### config.mk
export PLATFORM = asap7
export DESIGN_NAME = rr_mux_reg
export DESIGN_NICKNAME = d
export VERILOG_FILES = /design/src/rtl/rr_mux_reg.sv
export SDC_FILE = /design/constraint.sdc
export NUM_CORES = 1
export LEC_CHECK = 0
export BUFFER_PORTS_ARGS = -buffer_cell BUFx2_ASAP7_75t_R
export CAP_MARGIN = 20
export CORE_ASPECT_RATIO = 1.2
export CORE_MARGIN = 1.2
export CORE_UTILIZATION = 52
export CORNER = BC
export CTS_CLUSTER_DIAMETER = 30
export CTS_CLUSTER_SIZE = 24
export DETAILED_ROUTE_END_ITERATION = 10
export PLACE_DENSITY_LB_ADDON = 0.1
export SETUP_SLACK_MARGIN = 5.0
export SLEW_MARGIN = 20
export SYNTH_ARGS = -nofsm -noshare
export SYNTH_HDL_FRONTEND = slang
export SYNTH_SLANG_ARGS = --single-unit
### constraint.sdc
# times in ps, capacitances in fF
create_clock -name clk -period 590 [get_ports clk]
set_clock_uncertainty 15 [all_clocks]
set_input_delay 29.5 -clock clk [delete_from_list [all_inputs] [get_ports clk]]
set_output_delay 29.5 -clock clk [all_outputs]
set_load 3 [all_outputs]
### src/rtl/rr_mux_reg.sv
// rtl/rr_mux_reg.sv - N-channel registered mux with round-robin or forced select
module rr_mux_reg #(
   parameter int N_CH  = 4,
   parameter int WIDTH = 8,
   parameter int SEL_W = $clog2(N_CH)
) (
   input  logic                    clk,
   input  logic                    rst_n,
   input  logic                    mode,
   input  logic [SEL_W-1:0]        sel,
   input  logic [N_CH-1:0]         in_valid,
   input  logic [N_CH*WIDTH-1:0]   in_data,
   output logic [N_CH-1:0]         in_ready,
   output logic                    out_valid,
   output logic [WIDTH-1:0]        out_data,
   output logic [SEL_W-1:0]        out_ch,
   input  logic                    out_ready
);

   typedef enum logic {EMPTY = 1'b0, FULL = 1'b1} state_t;

   localparam logic [SEL_W:0]   N_CH_X  = (SEL_W+1)'(N_CH);
   localparam logic [SEL_W-1:0] LAST_CH = SEL_W'(N_CH-1);

   state_t           state;
   state_t           state_nxt;
   logic [SEL_W-1:0] rr_ptr;
   logic [SEL_W-1:0] grant_idx;
   logic [SEL_W-1:0] cand_idx;
   logic [SEL_W:0]   cand_sum;
   logic             grant_vld;
   logic             load;
   logic             xfer;
   logic             sel_ok;

   assign load   = (state == EMPTY) | out_ready;
   assign sel_ok = {1'b0, sel} < N_CH_X;
   assign xfer   = load & grant_vld;

   // Descending scan so the lowest rotated offset from rr_ptr wins.
   always_comb begin
      grant_vld = 1'b0;
      grant_idx = '0;
      cand_sum  = '0;
      cand_idx  = '0;
      if (mode) begin
         if (sel_ok && in_valid[sel]) begin
            grant_vld = 1'b1;
            grant_idx = sel;
         end
      end else begin
         for (int k = N_CH - 1; k >= 0; k--) begin
            cand_sum = {1'b0, rr_ptr} + (SEL_W+1)'(k);
            if (cand_sum >= N_CH_X) begin
               cand_sum = cand_sum - N_CH_X;
            end
            cand_idx = cand_sum[SEL_W-1:0];
            if (in_valid[cand_idx]) begin
               grant_vld = 1'b1;
               grant_idx = cand_idx;
            end
         end
      end
   end

   always_comb begin
      in_ready = '0;
      for (int i = 0; i < N_CH; i++) begin
         in_ready[i] = rst_n & xfer & (grant_idx == SEL_W'(i));
      end
   end

   always_ff @(posedge clk or negedge rst_n) begin
      if (!rst_n) begin
         state <= EMPTY;
      end else begin
         state <= state_nxt;
      end
   end

   always_comb begin
      state_nxt = state;
      if (xfer) begin
         state_nxt = FULL;
      end else if (out_ready) begin
         state_nxt = EMPTY;
      end
   end

   always_comb begin
      out_valid = (state == FULL);
   end

   always_ff @(posedge clk or negedge rst_n) begin
      if (!rst_n) begin
         out_data <= '0;
         out_ch   <= '0;
         rr_ptr   <= '0;
      end else if (xfer) begin
         out_data <= in_data[grant_idx*WIDTH +: WIDTH];
         out_ch   <= grant_idx;
         rr_ptr   <= (grant_idx == LAST_CH) ? '0 : grant_idx + 1'b1;
      end
   end

endmodule

### asap7_excerpts/config.mk
# Excerpt of asap7/config.mk
# A value set with ?= is a default, which the design's own settings replace.
export DONT_USE_CELLS          = *x1p*_ASAP7* *xp*_ASAP7*
export DONT_USE_CELLS          += SDF* ICG*
export IO_PLACER_H             ?= M4
export IO_PLACER_V             ?= M5
export PLACE_DENSITY ?= 0.60
export MIN_ROUTING_LAYER       ?= M2
export MIN_CLK_ROUTING_LAYER   ?= M4
export MAX_ROUTING_LAYER       ?= M7
### asap7_excerpts/tech.lef
# Excerpt of asap7/lef/asap7_tech_1x_201209.lef
LAYER M2
  TYPE ROUTING ;
  DIRECTION HORIZONTAL ;
  WIDTH 0.018 ;
  PITCH 0.045 0.036 ;
END M2
LAYER M3
  TYPE ROUTING ;
  DIRECTION VERTICAL ;
  PITCH 0.036 ;
  WIDTH 0.018 ;
END M3
LAYER M4
  TYPE ROUTING ;
  DIRECTION HORIZONTAL ;
  PITCH 0.048 ;
  WIDTH 0.024 ;
END M4
LAYER M5
  TYPE ROUTING ;
  DIRECTION VERTICAL ;
  PITCH 0.048 ;
  WIDTH 0.024 ;
END M5
LAYER M6
  TYPE ROUTING ;
  DIRECTION HORIZONTAL ;
  PITCH 0.064 ;
  WIDTH 0.032 ;
END M6
LAYER M7
  TYPE ROUTING ;
  DIRECTION VERTICAL ;
  PITCH 0.064 ;
  WIDTH 0.032 ;
  TYPE ROUTING ;
  DIRECTION VERTICAL ;
END M7
# Excerpt of asap7/lef/asap7sc7p5t_28_R_1x_220121a.lef
SITE asap7sc7p5t
  CLASS CORE ;
  SIZE 0.054 BY 0.270 ;
END asap7sc7p5t
### asap7_excerpts/setRC.tcl
# Excerpt of asap7/setRC.tcl
# Resistance in kohm and capacitance in fF, per um of wire. Final timing uses extracted values instead.
set_layer_rc -layer M2 -resistance 4.62311E-02 -capacitance 1.84542E-01
set_layer_rc -layer M3 -resistance 3.63251E-02 -capacitance 1.53955E-01
set_layer_rc -layer M4 -resistance 2.03083E-02 -capacitance 1.89434E-01
set_layer_rc -layer M5 -resistance 1.93005E-02 -capacitance 1.71593E-01
set_layer_rc -layer M6 -resistance 1.18619E-02 -capacitance 1.76146E-01
set_layer_rc -layer M7 -resistance 1.25311E-02 -capacitance 1.47030E-01
set_wire_rc -signal -resistance 3.23151E-02 -capacitance 1.73323E-01
set_wire_rc -clock -resistance 5.13971E-02 -capacitance 1.44549E-01
### asap7_excerpts/cells.lib
/* An excerpt, not the whole library; the values are those that the flow read. It holds, for a
   selection of cell families, the type with the most total area after synthesis of run 1. It also
   covers part of the worst setup path after layout of run 1. Some of that path's arcs have their
   delay table, with only the index points near the path's slews and loads. Of an arc's conditions,
   only those that set its delay on the path are kept. All files have the units and conditions of
   the first. Other cells, attributes and tables are omitted. */
/* asap7/lib/NLDM/asap7sc7p5t_AO_RVT_FF_nldm_211120.lib.gz */
library (asap7sc7p5t_AO_RVT_FF_nldm_211120) {
  delay_model : table_lookup;
  capacitive_load_unit (1,ff);
  leakage_power_unit : "1pW";
  time_unit : "1ps";
  voltage_unit : "1V";
  input_threshold_pct_fall : 50;
  input_threshold_pct_rise : 50;
  nom_temperature : 0;
  nom_voltage : 0.77;
  output_threshold_pct_fall : 50;
  output_threshold_pct_rise : 50;
  slew_lower_threshold_pct_fall : 10;
  slew_lower_threshold_pct_rise : 10;
  slew_upper_threshold_pct_fall : 90;
  slew_upper_threshold_pct_rise : 90;
  operating_conditions (PVT_0P77V_0C) {
    process : 1;
    temperature : 0;
    voltage : 0.77;
  }
  lu_table_template (delay_template_7x7_x1) {
    variable_1 : input_net_transition;
    variable_2 : total_output_net_capacitance;
  }
  cell (AO21x1_ASAP7_75t_R) {
    area : 0.08748;
    leakage_power () {
      value : 82.0151;
    }
    pin (Y) {
      direction : output;
      function : "(A1 * A2) + (B)";
      max_capacitance : 46.08;
      timing () {
        related_pin : "A1";
        timing_sense : positive_unate;
        timing_type : combinational;
        cell_fall (delay_template_7x7_x1) {
          index_1 ("20, 40");
          index_2 ("0.72, 1.44");
          values ( \
            "18.6259, 20.8265", \
            "22.8343, 25.0844" \
          );
        }
      }
    }
    pin (A1) {
      direction : input;
      capacitance : 0.620008;
    }
    pin (A2) {
      direction : input;
      capacitance : 0.634173;
    }
    pin (B) {
      direction : input;
      capacitance : 0.634463;
    }
  }
  cell (AOI21x1_ASAP7_75t_R) {
    area : 0.11664;
    pin (Y) {
      direction : output;
      function : "(!A1 * !B) + (!A2 * !B)";
      max_capacitance : 23.04;
      timing () {
        related_pin : "A2";
        timing_sense : negative_unate;
        timing_type : combinational;
        cell_rise (delay_template_7x7_x1) {
          index_1 ("10, 20, 40");
          index_2 ("1.44, 2.88");
          values ( \
            "10.6628, 14.3608", \
            "12.7651, 16.7629", \
            "15.8286, 20.4805" \
          );
        }
      }
    }
    pin (A1) {
      direction : input;
      capacitance : 1.23979;
    }
    pin (A2) {
      direction : input;
      capacitance : 1.08977;
    }
    pin (B) {
      direction : input;
      capacitance : 1.24162;
    }
  }
}
/* asap7/lib/NLDM/asap7sc7p5t_INVBUF_RVT_FF_nldm_220122.lib.gz */
library (asap7sc7p5t_INVBUF_RVT_FF_nldm_211120) {
  lu_table_template (delay_template_7x7_x1) {
    variable_1 : input_net_transition;
    variable_2 : total_output_net_capacitance;
  }
  cell (BUFx2_ASAP7_75t_R) {
    area : 0.0729;
    pin (Y) {
      direction : output;
      function : "A";
      max_capacitance : 92.16;
      timing () {
        related_pin : "A";
        timing_sense : positive_unate;
        timing_type : combinational;
        cell_rise (delay_template_7x7_x1) {
          index_1 ("10, 20");
          index_2 ("1.44, 2.88, 5.76");
          values ( \
            "14.375, 16.6819, 20.7855", \
            "17.1077, 19.4002, 23.4934" \
          );
        }
      }
    }
    pin (A) {
      direction : input;
      capacitance : 0.577042;
    }
  }
}
/* asap7/lib/NLDM/asap7sc7p5t_OA_RVT_FF_nldm_211120.lib.gz */
library (asap7sc7p5t_OA_RVT_FF_nldm_211120) {
  lu_table_template (delay_template_7x7_x1) {
    variable_1 : input_net_transition;
    variable_2 : total_output_net_capacitance;
  }
  cell (OAI21x1_ASAP7_75t_R) {
    area : 0.11664;
    pin (Y) {
      direction : output;
      function : "(!A1 * !A2) + (!B)";
      max_capacitance : 46.08;
      timing () {
        related_pin : "B";
        timing_sense : negative_unate;
        timing_type : combinational;
        when : "(!A1 * A2)";
        cell_fall (delay_template_7x7_x1) {
          index_1 ("10, 20");
          index_2 ("11.52, 23.04");
          values ( \
            "29.6751, 52.5956", \
            "32.652, 55.5896" \
          );
        }
      }
    }
    pin (A1) {
      direction : input;
      capacitance : 1.23921;
    }
    pin (A2) {
      direction : input;
      capacitance : 1.07892;
    }
    pin (B) {
      direction : input;
      capacitance : 1.37889;
    }
  }
}
/* asap7/lib/NLDM/asap7sc7p5t_SIMPLE_RVT_FF_nldm_211120.lib.gz */
library (asap7sc7p5t_SIMPLE_RVT_FF_nldm_250407) {
  lu_table_template (delay_template_7x7) {
    variable_1 : input_net_transition;
    variable_2 : total_output_net_capacitance;
  }
  cell (AND3x1_ASAP7_75t_R) {
    area : 0.08748;
    cell_leakage_power : 64.4823;
    leakage_power () {
      value : 64.4823;
    }
    pin (Y) {
      direction : output;
      function : "(A * B * C)";
      max_capacitance : 46.08;
    }
    pin (A) {
      direction : input;
      capacitance : 0.653322;
    }
    pin (B) {
      direction : input;
      capacitance : 0.612447;
    }
    pin (C) {
      direction : input;
      capacitance : 0.645417;
    }
  }
  cell (AND4x1_ASAP7_75t_R) {
    area : 0.10206;
    pin (Y) {
      direction : output;
      function : "(A * B * C * D)";
      max_capacitance : 46.08;
      timing () {
        related_pin : "D";
        timing_sense : positive_unate;
        timing_type : combinational;
        cell_rise (delay_template_7x7) {
          index_1 ("40, 80, 160");
          index_2 ("0.72, 1.44, 2.88");
          values ( \
            "24.6138, 27.5692, 32.4811", \
            "26.7493, 29.7651, 34.758", \
            "29.9204, 33.1069, 38.3001" \
          );
        }
      }
    }
    pin (A) {
      direction : input;
      capacitance : 0.65759;
    }
    pin (B) {
      direction : input;
      capacitance : 0.613859;
    }
    pin (C) {
      direction : input;
      capacitance : 0.612111;
    }
    pin (D) {
      direction : input;
      capacitance : 0.630056;
    }
  }
  cell (NAND2x1_ASAP7_75t_R) {
    area : 0.08748;
    pin (Y) {
      direction : output;
      function : "(!A) + (!B)";
      max_capacitance : 46.08;
      timing () {
        related_pin : "B";
        timing_sense : negative_unate;
        timing_type : combinational;
        cell_rise (delay_template_7x7) {
          index_1 ("40, 80");
          index_2 ("11.52, 23.04, 46.08");
          values ( \
            "47.2529, 77.6117, 138.115", \
            "61.0688, 91.7357, 152.261" \
          );
        }
      }
    }
    pin (A) {
      direction : input;
      capacitance : 1.07898;
    }
    pin (B) {
      direction : input;
      capacitance : 1.08055;
    }
  }
}
/* asap7/lib/NLDM/asap7sc7p5t_SEQ_RVT_FF_nldm_220123.lib */
library (asap7sc7p5t_SEQ_RVT_FF_nldm_220123) {
  lu_table_template (delay_template_7x7) {
    variable_1 : input_net_transition;
    variable_2 : total_output_net_capacitance;
  }
  cell (DFFASRHQNx1_ASAP7_75t_R) {
    area : 0.37908;
    leakage_power () {
      value : 190.671;
    }
    pin (QN) {
      direction : output;
      function : "IQN";
      max_capacitance : 46.08;
      timing () {
        related_pin : "CLK";
        timing_sense : non_unate;
        timing_type : rising_edge;
        cell_fall (delay_template_7x7) {
          index_1 ("10, 20");
          index_2 ("1.44, 2.88, 5.76, 11.52");
          values ( \
            "41.9779, 48.2945, 57.9249, 73.4601", \
            "44.7739, 51.0991, 60.73, 76.2625" \
          );
        }
      }
    }
    pin (CLK) {
      direction : input;
      capacitance : 0.503152;
    }
    pin (D) {
      direction : input;
      capacitance : 0.623429;
    }
    pin (RESETN) {
      direction : input;
      capacitance : 0.802909;
    }
    pin (SETN) {
      direction : input;
      capacitance : 1.16446;
    }
    ff (IQN,IQNN) {
      clear : "!SETN";
      clocked_on : "CLK";
      next_state : "!D";
      preset : "!RESETN";
    }
  }
}
Yosys cells after proc, flatten, opt, wreduce, memory -nomap -nowiden --
Cells that the tools add are included.
Storage, ports and cells: bits in read-only memories 0, memory bits (writable) 0, latch bits 0, output and inout port bits 15, bits in registers 13, bits of input ports 42, logic and storage cells 68, memories 0
Cells by class: bitwise logic cells 8, order comparisons 9, add/sub/neg operators 8, multiplexer cells 33, equality and inequality tests 3, reductions and logical operators 2, divide/modulo/power cells 0, multiply operators 0, shift operators 1
Operators by type and width (count):
- $shiftx A32 B6 Y8 | 1
- $mux W2 | 15
- $lt A2 B3 Y1 const B | 5
- $mux W1 | 13
- $bmux W1 S2 | 5
- $ge A3 B3 Y1 const B | 3
- $sub A2 B1 Y2 const B | 4
- $add A2 B2 Y3 const B | 2
- $and A1 B1 Y1 | 6
- $eq A2 B2 Y1 const B | 2
- $add A2 B1 Y3 const B | 1
- $ge A2 B3 Y1 const B | 1
- $add A2 B1 Y2 const B | 1
- $eq A2 B1 Y1 const B | 1
- $logic_not A2 Y1 | 1
- $reduce_bool A2 Y1 | 1
- $not A1 Y1 | 1
- $or A1 B1 Y1 | 1

Depth between registers and ports, before layout --
Gate-level depths: netlist of run 1.
word-level depth 14, mapped depth 7, gate-level depth less buffers 6

Worst setup path after synthesis of run 1 --
Ideal clock, no wire load.
path kind reg-to-output, start reg rr_ptr[1], end out in_ready[0], buffers on the path 0, cell stages (with the launch flop) 6, slack 369.3 ps, arrival time 176.2 ps, required time 545.5 ps, cells stage by stage DFFASRHQNx1 -> INVx1 -> OR4x1 -> OA211x2 -> AOI22x1 -> AND5x1
On the way: word-level cells in the longest chain between the ends 14, elaborated cells on any way between the ends 41, classes of those cells add/sub (7); order compare (4); mux (26); bitwise (3); reduce/logical (1)
RTL lines:
- start: declaration | line 27 | logic [SEL_W-1:0] rr_ptr;
- start signal: assignment | line 102 | rr_ptr <= (grant_idx == LAST_CH) ? '0 : grant_idx + 1'b1;
- $add A2 B2 Y3 | line 53 | cand_sum = {1'b0, rr_ptr} + (SEL_W+1)'(k);
- $ge A3 B3 Y1 / $sub A2 B1 Y2 (equally long branches) | line 54, 55
- $mux W2 | line 54 | if (cand_sum >= N_CH_X) begin
- $mux W2 | line 46 | if (mode) begin
- $bmux W1 S2 | line 58 | if (in_valid[cand_idx]) begin
- $mux W1 (implied by the code) | line 58
- $mux W1 (4 in a row) | line 58
- $mux W1 | line 46
- $and A1 B1 Y1 | line 38 | assign xfer = load & grant_vld;
- $and A1 B1 Y1 | line 69 | in_ready[i] = rst_n & xfer & (grant_idx == SEL_W'(i));
- $and A1 B1 Y1 (*) | line 69
- end: declaration | line 13 | output logic [N_CH-1:0] in_ready,
Every way passes the cells marked *; elsewhere a longest branch is shown, timed or not. The select of a mux whose other input is x is not followed.

Final worst setup path of run 1 --
start reg rr_ptr[0], end out in_ready[3]
Same word-level chain as after synthesis.

The excerpt's cells in the synthesized netlist of run 1 --
Cells by type:
- DFFASRHQNx1 | count 13, total area 4.928 um2
- AO21x1 | count 22, total area 1.925 um2
- AND3x1 | count 16, total area 1.400 um2
- NAND2x1 | count 3, total area 0.262 um2
- AOI21x1 | count 2, total area 0.233 um2
- OAI21x1 | count 2, total area 0.233 um2
- AND4x1 | count 2, total area 0.204 um2
- BUFx2 | count 1, total area 0.073 um2
- other types (20) | count 67, total area 6.255 um2
- total | count 128, total area 15.513 um2

Slew, load and delay along the final worst setup path of run 1 --
With extracted wires. A load is pins plus wire; the timer also models wire resistance, so a delay can differ from the table's value at that load.
Start of the path: path kind reg-to-output, clock arrival at the launching flip-flop 30.6 ps
Arc by arc:
- DFFASRHQNx1 | arc CLK->QN, transitions rise->fall, wire delay to the input 0.0 ps, input slew 18.1 ps, load capacitance 3.67 fF, cell delay 53.0 ps
- AO21x1 | arc A1->Y, transitions fall->fall, wire delay to the input 0.4 ps, input slew 31.7 ps, load capacitance 1.32 fF, cell delay 22.9 ps
- AOI21x1 | arc A2->Y, transitions fall->rise, wire delay to the input 0.2 ps, input slew 10.6 ps, load capacitance 1.64 fF, cell delay 11.3 ps
- OAI21x1 | arc B->Y, transitions rise->fall, wire delay to the input 0.2 ps, input slew 18.9 ps, load capacitance 14.48 fF, cell delay 37.1 ps
- NAND2x1 | arc B->Y, transitions fall->rise, wire delay to the input 1.3 ps, input slew 72.4 ps, load capacitance 14.99 fF, cell delay 66.6 ps
- AND4x1 | arc D->Y, transitions rise->rise, wire delay to the input 1.1 ps, input slew 104.5 ps, load capacitance 0.68 fF, cell delay 27.5 ps
- BUFx2 | arc A->Y, transitions rise->rise, wire delay to the input 0.1 ps, input slew 11.1 ps, load capacitance 3.18 fF, cell delay 17.2 ps
At the end point: arrival time 269.7 ps, required time 545.5 ps, slack 275.8 ps

==> results of run 1 <==
## logic make-up after synthesis
| family | after synthesis | synth area share |
|---|---|---|
| other | 1 | 0.00282 |
| AOI/OAI and AO/OA | 45 | 0.325 |
| and+or+nand+nor | 43 | 0.257 |
| xor gates and xnor gates | 1 | 0.0103 |
| DFF | 13 | 0.318 |
| buffers and inverters | 25 | 0.0874 |
## stage by stage
| step | hold WS (ps) | instance area, um2 |
|---|---|---|
| after floorplan | -2.40 | 16.0 |
| after global placement | 19.8 | 20.9 |
| after detailed placement | 19.9 | 20.9 |
| after CTS | 0.748 | 21.4 |
| after global routing | 1.05 | 21.4 |
| final | 1.37 | 21.4 |
## power groups by stage
| stage | Clock, mW | Sequential [mW] | Combinational (mW) |
|---|---|---|---|
| final | 0.0198 | 0.0504 | 0.0890 |
| after global routing | 0.0207 | 0.0510 | 0.0936 |
| after floorplan | 0 | 0.0506 | 0.0684 |
| after detailed placement | 0 | 0.0512 | 0.0888 |
| after CTS | 0.0198 | 0.0504 | 0.0894 |
| after global placement | 0 | 0.0510 | 0.0882 |
## cells in the mapped netlist, drive strengths merged
library cell,count,area share
OA211,2,0.015
INV,20,0.056
AO21,22,0.12
AO22,2,0.017
AO221,9,0.092
OAI21,2,0.015
OR2,3,0.017
AOI21,2,0.015
BUF,5,0.031
DFFASRHQN,13,0.32
AND3,16,0.090
AND4,2,0.013
AND2,13,0.077
AOI22,1,0.0094
NAND2,3,0.017
XNOR2,1,0.010
NOR2,2,0.015
OA21,4,0.026
OR3,1,0.0056
TIEHI,1,0.0028
AO222,1,0.011
OR4,1,0.0066
AND5,2,0.015
## registers in the layout (all words and copies together) (netlist names)
| name | cells |
|---|---|
| out_valid | 1 |
| rr_ptr | 2 |
| out_ch | 2 |
| out_data | 8 |
## final timing paths
check                                      start                      end  slack, ps  depth (start not counted)
min                                    out_ready    out_valid$_DFFE_PN0P_          1                          3
max reg2reg                rr_ptr[0]$_DFFE_PN0P_  out_data[2]$_DFFE_PN0P_        317                          6
min reg2reg                out_ch[0]$_DFFE_PN0P_    out_ch[0]$_DFFE_PN0P_         25                          1
min in group asynchronous                  rst_n  out_data[4]$_DFFE_PN0P_          6                          3
max                        rr_ptr[0]$_DFFE_PN0P_              in_ready[3]        276                          6
max in group asynchronous                  rst_n    rr_ptr[0]$_DFFE_PN0P_        516                          4
## worst max-delay path, delay by kind of cell (launching register included)
kind            cells  cell delay [ps]
simple gates        2               94
compound gates      3               71
flops               1               53
buf+inv             1               17
## layer usage
| layer | vias up | global-route usage | share of wire |
|---|---|---|---|
| M7 | - | 0 | 0 |
| M6 | 0 | 0 | 0 |
| M5 | 0 | 0.0381 | 0.077 |
| M4 | 29 | 0.0441 | 0.16 |
| M3 | 121 | 0.141 | 0.44 |
| M2 | 716 | 0.154 | 0.33 |
| M1 | 584 | - | - |
## layout make-up
class / instances / area [um2] / area share
clock buffer: 4 / 0.292 / 0.0136
sequential: 13 / 4.93 / 0.231
tap: 42 / 1.22 / 0.0573
inverter: 20 / 0.875 / 0.0409
tie: 13 / 0.569 / 0.0266
multi-input combinational: 89 / 9.19 / 0.430
timing repair buffer: 59 / 4.30 / 0.201
==> flow_summary_export.csv, run 1 <==
group,metric,value,unit
sta,slew_viol_final,0,
logic_synthesis,ys_seq_area_frac,0.318,
routing,wl_m3,164,um
routing,wire_per_inst,1.57,um
power_and_ir_drop,clkPwrFrac,0.124,
clock_tree,clk_latency,31,ps
setup_path,path_max_fanout,20,
layout,area_growth,37.8,%
die,die_x,7.39,um
sta,relSlewSlack,0.673,
placement,place_inst,233,
grt,first_global_vias,1420,
clock_tree,htree_levels,1,
logic_synthesis,synth_cell_type_count,28,
sta,period_share,0.533,
grt,grt_pass1_wl,601,um
power_and_ir_drop,p_switching,59.4,uW
job,cap_violations,0,
power_and_ir_drop,p_per_area,7450,nW/um2
setup_path,start_kind,"flop",
power_and_ir_drop,cellInternalPower,99.8,uW
sta,rsz0062_at_grt,"no",
routing,viasPerCell,6.04,
clock_tree,cts-root-buf,"BUFx2",
grt,grt_usage,0.0760,
power_and_ir_drop,switching_share,0.373,
power_and_ir_drop,p_total,159,uW
status,status,"completed",
logic_synthesis,avgSynthCellArea,0.121,um2
layout,post-route-util,0.767,
sta,worst_slack,276,ps
routing,wl_m2,124,um
clock_tree,cts_hold_buf,3,
setup_path,path_cells,"AO21x1 -> AOI21x1 -> OAI21x1 -> NAND2x1 -> AND4x1 -> BUFx2",
placement,gp_congestion,0.524,
clock_tree,ctsResizeCount,0,
die,die_h,8.38,um
layout,stdcell_count,240,
routing,via_count,1450,
clock_tree,cts_buffer_depth,2,
clock_tree,cts_tree,"done",
logic_synthesis,syn-cell-area,15.5,um2
logic_synthesis,yosysWarnings,1,
power_and_ir_drop,ir_worst_vdd,3.34,mV
setup_path,worstSetupEndpointType,"output port",
power_and_ir_drop,power_frac_seq,0.317,
sta,fmax,3180,MHz
routing,antenna_left,0,
grt,grt_max_degree,21,
layout,n_fill_cell,159,
routing,drt_pass1_iterations,4,
setup_path,critPathArrivalTime,270,ps
placement,place_ws,313,ps
logic_synthesis,postSynthCellCount,128,
die,start_util,0.557,
logic_synthesis,ys_seq_elements,13,
routing,wl_m4,59,um
sta,finalSetupViolCount,0,
setup_path,crit_slowest_cell,"NAND2x1",
sta,worst_pin_slew,105,ps
layout,fin_nets,241,
routing,drcViolationCount,0,
sta,period_needed,314,ps
die,io_pins,57,
setup_path,max_stage_delay,67,ps
placement,io_buffers,56,
die,rows,21,
routing,drtIter0Drc,13,
clock_tree,post-cts-setup-buffer-count,0,
power_and_ir_drop,p_leak,10.8,nW
die,coreArea,27.9,um2
sta,finalHoldViolCount,0,
setup_path,crit_required,546,ps
clock_tree,cts_buffers,3,
clock_tree,cts.clk_slew.worst_paths,18,ps
layout,drive_gt1_frac,0.485,
placement,dp_hpwl,310,um
layout,final_cell_mix,"63 x BUFx2, 22 x AO21x1, 20 x INVx1, 16 x AND3x1",
clock_tree,cts.sinks,13,
layout,antennaDiodeCount,0,
worst_hold_path,min_path_type,"primary input to flop",
sta,tns,0,ps
power_and_ir_drop,p_comb_frac,0.559,
die,die-area,61.9,um2
setup_path,crit_type,"flop to output port",
layout,final_common_cell,"BUFx2",
routing,wl,377,um
grt,overflow,0,
Power figures use the tool's default switching activity.
==> inputs of run 2 (changes only) <==
CORE_UTILIZATION = 43   (was 52)
clock period = 260 ps   (was 590 ps; I/O delays follow)
==> run 2 against run 1 <==
  * Sequential cell count is the same
  * Sequential power grew 120%
  * Power grew 140%
  * Critical path type unchanged
  * Die area grew 14%
==> flow_summary_export.csv, run 2 (synthesis results as in run 1) <==
group,metric,value,unit
sta,period_needed,245,ps
sta,finalHoldViolCount,0,
placement,dp_hpwl,334,um
die,io_pins,57,
power_and_ir_drop,ir_worst_vdd,9.28,mV
setup_path,crit_type,"flop to output port",
layout,regMostFlops,"out_data",
clock_tree,cts.clk_slew.worst_paths,19,ps
job,cap_violations,0,
layout,top_regs,"out_data (8), out_ch (2), rr_ptr (2)",
routing,wl,412,um
placement,io_buffers,56,
die,die_x,7.88,um
placement,place_area,21.3,um2
die,start_util,0.463,
layout,final_cell_mix,"77 x BUFx2, 22 x AO21x1, 20 x INVx1, 16 x AND3x1",
clock_tree,cts_tree,"done",
clock_tree,cts_buffers,3,
layout,fin_area,22.9,um2
status,status,"completed",
sta,finalSetupViolCount,0,
setup_path,max_stage_delay,48,ps
sta,period_share,0.943,
routing,drtIter0Drc,27,
die,die_h,8.98,um
power_and_ir_drop,p_per_area,16600,nW/um2
layout,final_common_cell,"BUFx2",
grt,grt_max_degree,19,
routing,via_count,1582,
layout,antennaDiodeCount,0,
sta,tns,0,ps
grt,overflow,0,
layout,fin_nets,259,
setup_path,crit_required,232,ps
layout,post-route-util,0.683,
sta,fmax,4080,MHz
clock_tree,cts.sinks,13,
sta,worst_pin_slew,81.3,ps
setup_path,crit_slowest_cell,"DFFASRHQNx1",
placement,place_inst,240,
clock_tree,clk_latency,31,ps
clock_tree,htree_levels,1,
grt,grt_usage,0.0729,
worst_hold_path,min_path_type,"primary input to flop",
setup_path,start_kind,"flop",
sta,relSlewSlack,0.746,
power_and_ir_drop,p_leak,11.8,nW
clock_tree,cts-root-buf,"BUFx2",
layout,area_growth,47.7,%
layout,largest_register_ffs,8,
setup_path,path_max_fanout,6,
die,die-area,70.8,um2
routing,wire_per_inst,1.57,um
sta,slew_viol_final,0,
grt,first_global_vias,1510,
setup_path,path_cells,"INVx1 -> OR4x1 -> OA211x2 -> AOI22x1 -> AND5x1 -> BUFx2",
grt,grt_pass1_wl,658,um
routing,drcViolationCount,0,
layout,drive_gt1_frac,0.528,
routing,viasPerCell,6.04,
power_and_ir_drop,p_total,381,uW
clock_tree,cts_buffer_depth,2,
setup_path,critPathArrivalTime,217,ps
die,rows,23,
die,coreArea,33.5,um2
sta,rsz0062_at_grt,"no",
placement,gp_congestion,0.517,
routing,drt_pass1_iterations,4,
setup_path,critical-path-top-delay-family,"simple AND/OR/NAND/NOR gates",
setup_path,worstSetupEndpointType,"output port",
routing,antenna_left,0,
layout,stdcell_count,262,
setup_path,path_buf_inv,2,
## run 2: cell types whose count changed in the layout (fill, tap and decap cells not counted), sizes merged
cell / before / now
BUF: 63 / 81
## run 2: worst min-delay path: cells and delay by family
kind / cells / cell delay [ps]
AO/OA/AOI/OAI: 2 / 36
buffers and inverters: 1 / 10
## run 2: metal layers
layer	up-vias	routed length, um	part of all wire	track usage
M3	121	189	0.46	0.138
M6	0	0	0	0
M2	819	139	0.34	0.151
M1	620	-	-	-
M7	-	0	0	0
M5	0	25	0.061	0.0339
M4	22	58	0.14	0.0351
## run 2: report_power, final
group,internal [mW],total [mW],switching [mW]
Combinational,0.119,0.224,0.105
Sequential,0.101,0.112,0.0109
Clock,0.0205,0.0459,0.0254
## run 2: path summary, 6_finish.rpt
path	from	endpoint	slack, ps	depth (start not counted)
max in group asynchronous	rst_n	out_data[1]$_DFFE_PN0P_	208	4
worst min register to register	out_ch[0]$_DFFE_PN0P_	out_ch[0]$_DFFE_PN0P_	25	1
worst max-delay path	rr_ptr[1]$_DFFE_PN0P_	in_ready[0]	15	6
min in group asynchronous	rst_n	rr_ptr[1]$_DFFE_PN0P_	6	4
worst max register to register	rr_ptr[1]$_DFFE_PN0P_	out_data[6]$_DFFE_PN0P_	29	8
worst min-delay path	in_data[19]	out_data[3]$_DFFE_PN0P_	0.9	3
## run 2: final cells by class
type | instances | area [um2]
Fill cell | 204 | 10.6
Multi-Input combinational cell | 89 | 9.19
Timing Repair Buffer | 77 | 5.73
Sequential cell | 13 | 4.93
Tap cell | 46 | 1.34
Inverter | 20 | 0.875
Tie cell | 13 | 0.569
Clock buffer | 4 | 0.292
## run 2: repair_timing
item / 4_1_cts / 5_1_grt
setup buffers: 1 / 0
hold buffers: 16 / 1
endpoints found under the hold margin: 22 / 1
gates resized for setup: 0 / 0
endpoints found under the setup margin: 2 / 0
## run 2: per-stage QoR
step / worst slack (ps) / hold WS [ps]
6_report: 14.8 / 0.851
4_1_cts: 15.4 / 0.460
3_3_place_gp: 40.7 / 3.11
5_1_grt: 8.45 / 0.128
2_1_floorplan: 47.0 / -18.9
3_5_place_dp: 38.0 / 3.48
==> inputs of run 3 (changes only) <==
MAX_ROUTING_LAYER = M5   (was unset)
==> run 3 against run 2 <==
  * Die area is the same
  * Largest power group unchanged
  * Hold slack lost 0.41 ps
  * First-iteration DRC count grew 48%
  * Register-to-register slack is essentially flat
  * Sequential share of layout area is the same
  * Highest routed layer unchanged
  * Maximum frequency shrank 0.92%
==> flow_summary_export.csv, run 3 (synthesis results as in run 1) <==
group,metric,value,unit
die,rows,23,
grt,first_global_vias,1547,
setup_path,critPathArrivalTime,219,ps
power_and_ir_drop,p_per_area,16600,nW/um2
grt,grt_pass1_wl,669,um
layout,largest_register_ffs,8,
layout,area_growth,47.7,%
routing,highest_layer,"M5",
sta,period_share,0.952,
sta,tns,0,ps
clock_tree,cts-root-buf,"BUFx2",
sta,fmax,4040,MHz
worst_hold_path,min_path_type,"primary input to flop",
sta,finalHoldViolCount,0,
layout,antennaDiodeCount,0,
routing,antenna_left,0,
routing,drt_pass1_iterations,4,
die,coreArea,33.5,um2
grt,overflow,0,
sta,relSlewSlack,0.739,
clock_tree,cts_tree,"done",
layout,drive_gt1_frac,0.528,
sta,slew_viol_final,0,
routing,drcViolationCount,0,
setup_path,r2r_cells,8,
clock_tree,clk_latency,31,ps
placement,dp_hpwl,335,um
routing,via_count,1499,
grt,grt_usage,0.0977,
routing,wl_m4,46,um
routing,wl,413,um
grt,grt_max_degree,19,
clock_tree,cts.clk_slew.worst_paths,19,ps
status,status,"completed",
layout,top_regs,"out_data (8), out_ch (2), rr_ptr (2)",
layout,regMostFlops,"out_data",
placement,place_ws,35.6,ps
setup_path,start_kind,"flop",
setup_path,crit_required,232,ps
job,cap_violations,0,
routing,wl_m3,183,um
worst_hold_path,min_path_cells,3,
layout,fin_nets,259,
clock_tree,htree_levels,1,
sta,rsz0062_at_grt,"no",
die,die_x,7.88,um
clock_tree,cts_buffer_depth,2,
die,die-area,70.8,um2
sta,worst_pin_slew,83.6,ps
die,start_util,0.463,
die,die_h,8.98,um
power_and_ir_drop,ir_worst_vdd,9.40,mV
routing,wl_m2,154,um
setup_path,path_max_fanout,6,
routing,wire_per_inst,1.58,um
clock_tree,cts_buffers,3,
routing,drtIter0Drc,40,
die,io_pins,57,
setup_path,worstSetupEndpointType,"output port",
layout,final_common_cell,"BUFx2",
sta,worst_slack,12.6,ps
placement,gp_congestion,0.572,
sta,period_needed,247,ps
routing,viasPerCell,5.72,
placement,io_buffers,56,
power_and_ir_drop,p_leak,11.8,nW
setup_path,crit_type,"flop to output port",
layout,final_cell_mix,"77 x BUFx2, 22 x AO21x1, 20 x INVx1, 16 x AND3x1",
clock_tree,cts.sinks,13,
sta,finalSetupViolCount,0,
clock_tree,ctsResizeCount,0,
==> run 3: through the flow <==
stage	hold slack [ps]	cell area [um2]	util	power [mW]	cells
finish	0.446	22.9	0.683	0.380	262
global route	0.0381	22.9	0.683	0.397	262
CTS	0.261	22.8	0.681	0.383	261
detailed placement	3.80	21.3	0.635	0.324	240
global placement	3.14	21.3	0.635	0.321	240
floorplan	-18.9	16.0	-	0.270	140
==> run 3: where the power goes <==
group	total, mW	internal (mW)	switching, mW
clock	0.0455	0.0205	0.0251
sequential	0.111	0.101	0.0103
combinational	0.224	0.119	0.105
total	0.380	0.240	0.140
==> run 3: worst max-delay path, stage by stage (launching register included) <==
cell         delay, ps
DFFASRHQNx1         54
OR4x1               29
OA211x2             27
AOI22x1             26
AND5x1              34
BUFx2               18
==> run 3: layout make-up <==
type,count,area (um2)
Sequential cell,13,4.93
Tie cell,13,0.569
Tap cell,46,1.34
Timing Repair Buffer,77,5.73
Clock buffer,4,0.292
Fill cell,201,10.6
Multi-Input combinational cell,89,9.19
Inverter,20,0.875
==> run 3: what timing repair did <==
item / 4_1_cts / 5_1_grt
hold endpoints to repair: 22 / 1
setup endpoints to repair: 2 / 0
setup buffers: 1 / 0
hold buffers: 16 / 1
==> run 3: final timing paths <==
check                                       from                 endpoint  slack [ps]
max reg2reg                rr_ptr[0]$_DFFE_PN0P_  out_data[6]$_DFFE_PN0P_          30
min reg2reg                out_ch[0]$_DFFE_PN0P_    out_ch[0]$_DFFE_PN0P_          25
min in group asynchronous                  rst_n    rr_ptr[1]$_DFFE_PN0P_           7
max in group asynchronous                  rst_n  out_data[3]$_DFFE_PN0P_         209
min                                  in_data[19]  out_data[3]$_DFFE_PN0P_         0.4
max                        rr_ptr[0]$_DFFE_PN0P_              in_ready[0]          13
==> run 3: layer usage <==
metal | vias up | GRT usage
M1 | 620 | -
M2 | 757 | 0.163
M3 | 97 | 0.138
M4 | 25 | 0.0272
M5 | 0 | 0.0400
M6 | 0 | -
M7 | - | -
